File: src/rtl/serial_sub.sv
// serial_sub -- bit-serial N-bit subtractor, diff = a - b - bin.
//
// A 1-bit full-subtract cell plus a borrow flip-flop process one operand bit
// per clock, LSB first. Operands are latched into shift registers on the
// input handshake. The result is presented in DONE until the consumer takes
// it.
//
// Handshake: a transfer happens on a rising edge where valid && ready are both
// high. The producer holds valid and its payload until that edge. This block
// never drops out_valid, and never changes diff/bout, until out_ready has been
// seen. in_ready is high only in IDLE, so there is no input/output bypass.
//
// Optional feature: define SERIAL_SUB_CMP_EN to add the lt/eq/gt outputs. They
// give an unsigned comparison of a vs b, ignoring bin, and are built serially
// alongside the subtract.
//
// Ports:
//   clk, rst_n          clock, asynchronous active-low reset
//   in_valid, in_ready  operand handshake (a, b, bin)
//   out_valid, out_ready result handshake (diff, bout [, lt, eq, gt])
//   diff                (a - b - bin) mod 2^WIDTH
//   bout                final borrow, 1 iff a < b + bin (unsigned)
module serial_sub #(
  parameter  int WIDTH = 8,
  localparam int CNT_W = $clog2(WIDTH) + 1
) (
  input  logic             clk,
  input  logic             rst_n,
  input  logic             in_valid,
  output logic             in_ready,
  input  logic [WIDTH-1:0] a,
  input  logic [WIDTH-1:0] b,
  input  logic             bin,
  output logic             out_valid,
  input  logic             out_ready,
  output logic [WIDTH-1:0] diff,
`ifdef SERIAL_SUB_CMP_EN
  output logic             lt,
  output logic             eq,
  output logic             gt,
`endif
  output logic             bout
);

  typedef enum logic [1:0] {
    IDLE = 2'd0,
    RUN  = 2'd1,
    DONE = 2'd2
  } state_t;

  state_t           state;
  logic [WIDTH-1:0] a_sh;
  logic [WIDTH-1:0] b_sh;
  logic [WIDTH-1:0] d_sh;
  logic             br;
  logic [CNT_W-1:0] cnt;

  // One-bit subtract cell
  logic             a_i;
  logic             b_i;
  logic             d_i;
  logic             br_next;
  logic             last_bit;
  logic [WIDTH-1:0] d_sh_next;

  always_comb begin
    a_i       = a_sh[0];
    b_i       = b_sh[0];
    d_i       = a_i ^ b_i ^ br;
    br_next   = (~a_i & b_i) | (~(a_i ^ b_i) & br);
    last_bit  = (cnt == CNT_W'(WIDTH - 1));
    d_sh_next = {d_i, d_sh[WIDTH-1:1]};
  end

`ifdef SERIAL_SUB_CMP_EN
  logic eq_r;
  logic lt_r;
  logic lt_next;
  logic eq_next;

  // Bits are visited LSB first, so the last differing bit seen is the most
  // significant one and decides the ordering.
  always_comb begin
    lt_next = (a_i != b_i) ? b_i : lt_r;
    eq_next = eq_r & (a_i == b_i);
  end
`endif

  always_ff @(posedge clk or negedge rst_n) begin
    if (!rst_n) begin
      state     <= IDLE;
      a_sh      <= '0;
      b_sh      <= '0;
      d_sh      <= '0;
      br        <= 1'b0;
      cnt       <= '0;
      diff      <= '0;
      bout      <= 1'b0;
      out_valid <= 1'b0;
      in_ready  <= 1'b1;
`ifdef SERIAL_SUB_CMP_EN
      eq_r      <= 1'b0;
      lt_r      <= 1'b0;
      lt        <= 1'b0;
      eq        <= 1'b0;
      gt        <= 1'b0;
`endif
    end else begin
      case (state)
        IDLE: begin
          if (in_valid && in_ready) begin
            a_sh     <= a;
            b_sh     <= b;
            br       <= bin;
            d_sh     <= '0;
            cnt      <= '0;
            in_ready <= 1'b0;
            state    <= RUN;
`ifdef SERIAL_SUB_CMP_EN
            eq_r     <= 1'b1;
            lt_r     <= 1'b0;
`endif
          end
        end

        RUN: begin
          a_sh <= a_sh >> 1;
          b_sh <= b_sh >> 1;
          d_sh <= d_sh_next;
          br   <= br_next;
          cnt  <= cnt + CNT_W'(1);
`ifdef SERIAL_SUB_CMP_EN
          eq_r <= eq_next;
          lt_r <= lt_next;
`endif
          // Result registers load only on the final bit. A reset taken
          // mid-RUN therefore can never leave a partial result visible.
          if (last_bit) begin
            diff      <= d_sh_next;
            bout      <= br_next;
            out_valid <= 1'b1;
            state     <= DONE;
`ifdef SERIAL_SUB_CMP_EN
            lt        <= lt_next;
            eq        <= eq_next;
            gt        <= ~lt_next & ~eq_next;
`endif
          end
        end

        DONE: begin
          if (out_ready) begin
            out_valid <= 1'b0;
            in_ready  <= 1'b1;
            state     <= IDLE;
          end
        end

        default: begin
          state     <= IDLE;
          out_valid <= 1'b0;
          in_ready  <= 1'b1;
        end
      endcase
    end
  end

endmodule

File: config.mk
export PLATFORM = ihp-sg13g2
export DESIGN_NAME = serial_sub
export DESIGN_NICKNAME = d
export VERILOG_FILES = /design/src/rtl/serial_sub.sv
export SDC_FILE = /design/constraint.sdc
export NUM_CORES = 1
export LEC_CHECK = 0
export ABC_AREA = 1
export ABC_CLOCK_PERIOD_IN_PS = 880
export BUFFER_PORTS_ARGS = -buffer_cell sg13g2_buf_2
export CAP_MARGIN = 5
export CORE_MARGIN = 30
export CORE_UTILIZATION = 50
export DETAILED_ROUTE_END_ITERATION = 8
export PLACE_DENSITY = 0.77
export SETUP_SLACK_MARGIN = 0.5
export SLEW_MARGIN = 40
export SYNTH_ARGS = -nofsm -noshare
export SYNTH_HDL_FRONTEND = slang
export SYNTH_SLANG_ARGS = --single-unit
File: constraint.sdc
create_clock -name clk -period 0.88 [get_ports clk]
set_input_delay 0.088 -clock clk [delete_from_list [all_inputs] [get_ports clk]]
set_output_delay 0.088 -clock clk [all_outputs]
set_load 0.05 [all_outputs]
==> flow_summary.toml, run 1 <==
[power_and_ir_drop]
power_mw = 9.359
ir_worst_vdd_mv = 16.48
p_per_area_nw_per_um2 = 1914
leakagePower_nw = 151.9
p_switching_mw = 2.781
pwr-share-seq_pct = 44.1
p_int_mw = 6.578
p_clk_share_pct = 8.9
switching_share_pct = 29.72
comb_power_share_pct = 47.1

[logic_synthesis]
syn_area_per_cell_sq_um = 16.54
synth_area_leaders = "dfrbpq_1 59%, o21ai_1 12%, nand2_1 11%"
synth_cell_type_count = 16
synth_most_common_cell = "nand2_1"
ys_ff_latch = 41
ys_seq_area_share_pct = 58.95
yosys_warnings = 1
synthDominantCellAreaShare_pct = 58.95
synthTopCellsByCount = "52 x nand2_1, 45 x o21ai_1, 41 x dfrbpq_1, 17 x nand2b_1, 16 x inv_1"
synthFlopType = "dfrbpq_1"
netlist_area_sq_um = 3407
syn-num-nets = 227
synthCells = 206
synth_top_cell_by_area = "dfrbpq_1"

[grt]
grt_usage_pct = 4.747
antenna_found_initial = 0
grt_pass1_vias = 1655
grt.overflow.total = 0
grt_pass1_wl_um = 10640
grt_start_max_net_pins = 9

[clocking]
cts_tree = "built"
htreeDepth = 3
cts_buffers = 9
path_clk_slew_ns = 0.04
clock_path_buffers = 2
cts-hold-fix-buffers = 0
clock_latency_ns = 0.23
cts_num_sinks = 41
cts_root_buf = "buf_4"

[route]
first_pass_iters = 4
vias = 1637
drtAntennaViolNets = 0
viasPerCell = 5.350
drtIter0Drc = 79
drc = 0
wl_um = 6946
wl_per_cell_um = 22.70

[timing]
max_slew_margin_pct = 91.84
worst_pin_slew_ns = 0.2045
fmax_mhz = 1035
drv_slew = 0
hold_viol_final = 0
final.min_clock_period_ns = 0.9665
finalSetupViolations = 26
finalCritPeriodShare_pct = 109.8
worst_slack_ns = -0.08646
drv_fanout = 0
tns_ns = -1.122
skew_ns = 0.008532
rsz0062_at_grt = "yes"

[run]
cap_violations = 0

[critical_path]
worstSetupStartpointType = "flip-flop"
crit_type = "reg -> reg"
cp-end-kind = "flip-flop"
worstPathRequired_ns = 0.99
crit_fanout = 3
worst_ep_arrival_time_ns = 1.07
rrSetupSlack_ns = -0.09

[placed_design]
io_buffers = 31
hpwlAfterDp_um = 4665
place.gp.congestion = 0.4926
dp.cells = 257

[floorplan]
die_area_sq_um = 20320
die_w_um = 142.6
core_sq_um = 6516
io_pins = 32
n_tap_cell = 0
dieHeight_um = 142.6
start_util_pct = 52.30
num_rows = 21

[worst_hold_path]
hold_class = "in -> reg"

[run_status]
violations = "negative setup slack"
status = "finished with violations"

[layout]
area_delta_synth_final_pct = 43.50
antennaDiodeCount = 0
final_cells = 306
fin_nets = 322
drive_above_1_share_pct = 35.95
registers in the layout, indices dropped and copies added (netlist names), 2 cells and up:
| register | count |
|---|---|
| a_sh | 8 |
| b_sh | 8 |
| diff | 8 |
| d_sh | 7 |
| cnt | 4 |
| state | 2 |
cell usage in the layout (no fill, tap or decap), drive strengths merged:
cell type / count
xnor2: 2
nor2: 10
dfrbpq: 41
nor2b: 1
nand2b: 17
o21ai: 45
nand3: 2
inv: 25
a21oi: 6
buf: 103
nand2: 54
through the flow:
step | hold slack [ns] | setup slack (ns) | utilization, % | area (sq um)
6_report | 0.02696 | -0.08646 | 75.05 | 4890
5_1_grt | 0.004974 | -0.1450 | 75.05 | 4890
4_1_cts | 0.01900 | -0.02252 | 72.18 | 4703
3_5_place_dp | 0.2590 | -0.01662 | 60.85 | 3964
3_3_place_gp | 0.2517 | 0.02833 | 60.85 | 3964
2_1_floorplan | 0.1850 | 0.07592 | - | 3471
cells by family (layout without fill, tap and decap cells):
family | count (synthesis) | after routing | share of synthesized area (%)
AO/OA/AOI/OAI | 51 | 51 | 13.58
XOR/XNOR | 2 | 2 | 0.8520
buffers and inverters | 28 | 128 | 7.348
flip-flops | 41 | 41 | 58.95
AND/OR/NAND/NOR | 84 | 84 | 19.28
what timing repair did:
action	in CTS	in global routing
setup buffers	26	7
pin swaps	8	12
endpoints found under the setup margin	76	52
gates resized for setup	51	19
critical path, cell delays in order, from the launching register on:
cell and delay [ns]:
dfrbpq_2 0.21, inv_4 0.04, nand2_2 0.13, inv_8 0.04
nand3_1 0.10, buf_2 0.12, buf_1 0.07, nand2b_1 0.10
nand2_1 0.05
routing by layer:
metal   wire, um  global-route usage, %
Metal2      3857                  11.80
Metal3      2845                  7.541
Metal4       235                 0.1361
Metal5         7                      0
worst paths after layout:
path / cells after the start / end / from
worst max-delay path: 8 / diff[7] / state[1]
worst min-delay path: 3 / a_sh[7] / a[7]
worst max register to register: 8 / diff[7] / state[1]
worst min register to register: 2 / d_sh[4] / d_sh[4]
max in group asynchronous: 2 / cnt[2] / rst_n
min in group asynchronous: 1 / b_sh[3] / rst_n
power groups by stage:
| stage | Clock, mW | Combinational (mW) | Sequential [mW] |
|---|---|---|---|
| after CTS | 0.840 | 3.91 | 4.11 |
| after global routing | 0.924 | 4.73 | 4.18 |
| after global placement | 0 | 2.82 | 4.10 |
| after floorplan | 0 | 1.69 | 4.33 |
| final | 0.828 | 4.41 | 4.13 |
| after detailed placement | 0 | 2.91 | 4.11 |
layout make-up:
type / instances / area (sq um)
sequential: 41 / 2032
inverter: 18 / 141.5
clock buffer: 9 / 130.6
multi-input combinational: 137 / 1214
fill: 264 / 1626
timing repair buffer: 94 / 1334
clock inverter: 7 / 38.10
Power figures use the tool's default switching activity.
==> run 2, diff against run 1 <==
CORE_ASPECT_RATIO = 1.4   (was unset)
==> run 2 against run 1 <==
Effect of this change:
- the flow still finishes with violations (negative setup slack)
- flip-flop and latch count is the same
- cell area is 2.7% lower
- first-iteration DRC count increased by 23%
- largest power group unchanged
==> flow_summary.toml, run 2 (same netlist as run 1, synthesis figures left out) <==
[clocking]
path_clk_slew_ns = 0.04
cts_root_buf = "buf_4"
cts-hold-fix-buffers = 0
clock_path_buffers = 2
cts_buffers = 9
clock_latency_ns = 0.23
htreeDepth = 3
cts_num_sinks = 41
cts_tree = "built"

[route]
drc = 0
vias = 1569
wl_metal2_um = 3720
wl_um = 6393
first_pass_iters = 4
wl_per_cell_um = 21.67
drtIter0Drc = 97
viasPerCell = 5.319
drtAntennaViolNets = 0
dr_wl_metal4_um = 117
dr_wl_metal3_um = 2554

[grt]
grt.overflow.total = 0
grt_usage_pct = 4.207
antenna_found_initial = 0
grt_pass1_vias = 1555
grt_start_max_net_pins = 9
grt_pass1_wl_um = 9439

[layout]
mostFrequentLayoutCells = "45 x o21ai_1, 42 x nand2_1, 33 x buf_2"
postLayoutCellArea_sq_um = 4757
reg_top3 = "a_sh (8), b_sh (8), diff (8)"
area_delta_synth_final_pct = 39.62
antennaDiodeCount = 0
final_cells = 295
final_common_cell = "o21ai_1"
fin_util_pct = 72.83
fin_nets = 311
drive_above_1_share_pct = 35.59

[placed_design]
dpl_cell_area_sq_um = 3856
dp.cells = 253
hpwlAfterDp_um = 4478
io_buffers = 31
place.gp.congestion = 0.5012

[critical_path]
crit_fanout = 8
crit_buf_inv = 4
crit_type = "reg -> reg"
crit_slowest_cell = "dfrbpq_2"
worst_ep_arrival_time_ns = 1.00
crit_chain = "inv_4, nand2_2, inv_8, nand3_1, buf_2, buf_8, o21ai_1"
cp-startpoint = "state[1]"
rrSetupSlack_ns = -0.02
reg2regPathDepth = 7
r2r-start = "state[1]"
cp-end-kind = "flip-flop"
max_stage_delay_ns = 0.21
worstSetupStartpointType = "flip-flop"
cpLargestDelayFamily = "buffers and inverters"
timing.rr.end = "diff[4]"
worstPathRequired_ns = 0.98

[run_status]
violations = "negative setup slack"
status = "finished with violations"

[timing]
rsz0062_at_grt = "yes"
skew_ns = 0.006264
fmax_mhz = 1113
max_slew_margin_pct = 94.33
finalCritPeriodShare_pct = 102.1
tns_ns = -0.07964
drv_fanout = 0
worst_slack_ns = -0.01847
hold_viol_final = 0
drv_slew = 0
worst_pin_slew_ns = 0.1421
finalSetupViolations = 9
final.min_clock_period_ns = 0.8985

[worst_hold_path]
worstHoldStart = "a[7]"
hold_class = "in -> reg"
whs_path_depth = 3
hold_end = "a_sh[7]"

[floorplan]
n_tap_cell = 0
num_rows = 25
core_sq_um = 6532
die_w_um = 129.8
dieHeight_um = 157.7
start_util_pct = 52.17
die_area_sq_um = 20460
io_pins = 32

[power_and_ir_drop]
leakagePower_nw = 158.3
p_per_area_nw_per_um2 = 1909
ir_worst_vdd_mv = 17.21

[run]
cap_violations = 0
-- run 2: cell count changes in the layout (fill, tap and decap cells not counted) --
cell	previous run	this run
buf_1	31	22
buf_4	13	10
nand2_1	39	42
nand2_2	15	12
buf_2	31	33
buf_8	23	22
inv_4	1	2
inv_8	3	2
-- run 2: through the flow --
stage / power [mW] / setup WS [ns] / hold slack (ns)
final: 9.083 / -0.01847 / 0.03284
after global routing: 9.540 / -0.07182 / 0.01935
after CTS: 8.506 / 0.02097 / 0.02593
after detailed placement: 6.665 / -0.05290 / 0.2625
after global placement: 6.595 / -0.01511 / 0.2610
after floorplan: 6.025 / 0.07592 / 0.1850
-- run 2: layout make-up --
class,instances,area [sq um]
Multi-Input combinational cell,137,1203
Fill cell,276,1774
Sequential cell,41,2032
Clock buffer,9,130.6
Timing Repair Buffer,83,1219
Clock inverter,7,38.10
Inverter,18,134.3
-- run 2: worst max-delay path by stage --
stage / end / slack (ns) / depth (start not counted)
2_1_floorplan: diff[0] / 0.08 / 7
3_3_place_gp: diff[0] / -0.02 / 6
3_5_place_dp: diff[1] / -0.05 / 5
4_1_cts: a_sh[3] / 0.02 / 7
5_1_grt: a_sh[3] / -0.07 / 7
6_report: diff[4] / -0.02 / 7
-- run 2: worst min-delay path: cells and delay by family --
family          cells  cell delay [ns]
compound gates      1             0.04
buf+inv             1             0.06
simple gates        1             0.04
-- run 2: routing by layer --
| metal | track usage [%] | part of all wire (%) |
|---|---|---|
| Metal3 | 6.196 | 40 |
| Metal4 | 0 | 1.8 |
| Metal2 | 11.35 | 58 |
| Metal5 | 0 | 0 |
-- run 2: power breakdown --
group	total [mW]	internal, mW	switching, mW
clock network	0.828	0.399	0.428
logic	4.14	2.24	1.90
registers	4.12	3.77	0.344
-- run 2: repair_timing --
action	CTS	global route
endpoints found under the setup margin	65	68
setup buffers	20	6
pin swaps	6	9
resized for setup	51	22
==> run 3, diff against run 2 <==
CORE_UTILIZATION = 40   (was 50)
PLACE_DENSITY = unset   (was 0.77)
==> run 3 against run 2 <==
Effect of this change:
- the run still ends with negative setup slack unresolved
- utilization fell by 14 points
- sequential share of layout area is 0.69 points lower
- critical path depth stayed put
- fmax up 0.11%
- register-to-register slack hardly changed
- sequential power about the same
- flip-flop and latch count unchanged
- critical path type unchanged
- critical endpoint is now b_sh[1]
- largest power group is now registers
==> flow_summary.toml, run 3 (same netlist as run 1, synthesis figures left out) <==
[layout]
fin_nets = 316
reg_top3 = "a_sh (8), b_sh (8), diff (8)"
antennaDiodeCount = 0
fillers = 442
seqCellArea_sq_um = 2036
mostFrequentLayoutCells = "45 x o21ai_1, 34 x nand2_1, 29 x buf_1"
drive_above_1_share_pct = 38.67
multi_input_area_sq_um = 1246
final_common_cell = "o21ai_1"
area_delta_synth_final_pct = 42.17
fin_util_pct = 58.86

[timing]
finalCritPeriodShare_pct = 102.0
fmax_mhz = 1114
skew_ns = 0.004474
hold_ws_ns = 0.03101
hold_viol_final = 0
final.min_clock_period_ns = 0.8975
drv_fanout = 0
finalSetupViolations = 1
max_slew_margin_pct = 93.79
worst_slack_ns = -0.01747
worst_pin_slew_ns = 0.1558
drv_slew = 0
rsz0062_at_grt = "yes"

[grt]
grt_pass1_vias = 1609
grt_usage_pct = 3.738
grt.overflow.total = 0
grt_pass1_wl_um = 9684
grt_start_max_net_pins = 9
antenna_found_initial = 0

[route]
wl_um = 6332
viasPerCell = 5.060
first_pass_iters = 4
wl_per_cell_um = 21.11
drtIter0Drc = 59
drc = 0
drtAntennaViolNets = 0
vias = 1518

[placed_design]
place.gp.congestion = 0.5040
io_buffers = 31
pre_cts_slack_ns = -0.02600
hpwlAfterDp_um = 4611

[floorplan]
dieHeight_um = 169.2
num_rows = 28
start_util_pct = 41.40
die_w_um = 138.0
core_sq_um = 8230
n_tap_cell = 0
die_area_sq_um = 23350
io_pins = 32

[critical_path]
worstSetupStartpointType = "flip-flop"
cp-end-kind = "flip-flop"
crit_fanout = 8
max_stage_delay_ns = 0.21
cp_common_cell = "o21ai_1"
crit_buf_inv = 3
crit_type = "reg -> reg"
crit_slowest_cell = "dfrbpq_2"
cpLargestDelayFamily = "buffers and inverters"
crit_chain = "inv_4, nand2_2, buf_8, buf_16, nand2b_1, o21ai_1, o21ai_1"
worst_ep_arrival_time_ns = 0.99
worstPathRequired_ns = 0.97

[run_status]
violations = "negative setup slack"
status = "finished with violations"

[worst_hold_path]
hold_class = "in -> reg"

[clocking]
cts_num_sinks = 41
cts_buffers = 9
clock_path_buffers = 2
cts-hold-fix-buffers = 0
clock_latency_ns = 0.23
cts_root_buf = "buf_4"
cts_tree = "built"
path_clk_slew_ns = 0.04
htreeDepth = 3

[power_and_ir_drop]
ir_worst_vdd_mv = 27.18
leakagePower_nw = 253.5
p_per_area_nw_per_um2 = 1872

[run]
cap_violations = 0
## run 3: changes by cell type in the layout (fill, tap and decap cells not counted), moves of 2 or more
cell,delta
nand2_1,-8
nand2_2,+8
buf_1,+7
dfrbpq_1,-2
a21oi_1,-2
buf_2,-6
a21oi_2,+2
buf_4,+4
dfrbpq_2,+2
## run 3: area by class of cell
| cell class | instances | area share [%] |
|---|---|---|
| repair buffers | 88 | 25.84 |
| clock buffers | 9 | 2.697 |
| flip-flops and latches | 41 | 42.02 |
| clock inverters | 7 | 0.7865 |
| multi-input cells | 137 | 25.73 |
| inverters | 18 | 2.921 |
## run 3: path summary, 6_finish.rpt
| kind | from | end | slack [ns] | cells past startpoint |
|---|---|---|---|---|
| min in group asynchronous | rst_n | state[0] | 0.09 | 1 |
| max in group asynchronous | rst_n | diff[2] | 0.54 | 3 |
| worst min-delay path | b[7] | b_sh[7] | 0.03 | 3 |
| worst min register to register | d_sh[7] | d_sh[7] | 0.29 | 2 |
| worst max register to register | state[1] | b_sh[1] | -0.02 | 7 |
| worst max-delay path | state[1] | b_sh[1] | -0.02 | 7 |
## run 3: power by group
part           internal (mW)  total [mW]  switching [mW]
logic                   2.20        4.12            1.92
registers               3.78        4.13           0.343
clock network          0.399       0.823           0.424
## run 3: worst reg2reg max path, delay by kind of cell (launching register included)
kind                   cells  stage delay (ns)
buffers and inverters      3             0.26
DFF                        1             0.21
AOI/OAI and AO/OA          2             0.16
and+or+nand+nor            2             0.15
## run 3: per-stage QoR
| step | power [mW] | cell area [sq um] | setup TNS [ns] | std cells |
|---|---|---|---|---|
| 2_1_floorplan | 6.025 | 3471 | 0 | 206 |
| 3_3_place_gp | 6.875 | 3970 | -0.1290 | 257 |
| 3_5_place_dp | 6.945 | 3970 | -0.1523 | 257 |
| 4_1_cts | 8.564 | 4603 | 0 | 291 |
| 5_1_grt | 9.576 | 4844 | -1.084 | 300 |
| 6_report | 9.069 | 4844 | -0.01747 | 300 |
## run 3: layer usage
metal / wire (um) / vias up / GRT usage (%)
Metal1: - / 870 / -
Metal4: 42 / 0 / 0
Metal3: 2637 / 11 / 6.089
Metal5: 0 / - / 0
Metal2: 3651 / 637 / 9.226
## run 3: timing repair
action,in CTS,in global routing
pin swaps,7,13
setup endpoints to repair,58,52
gates resized for setup,46,32
cloned,0,0
setup buffers,18,9
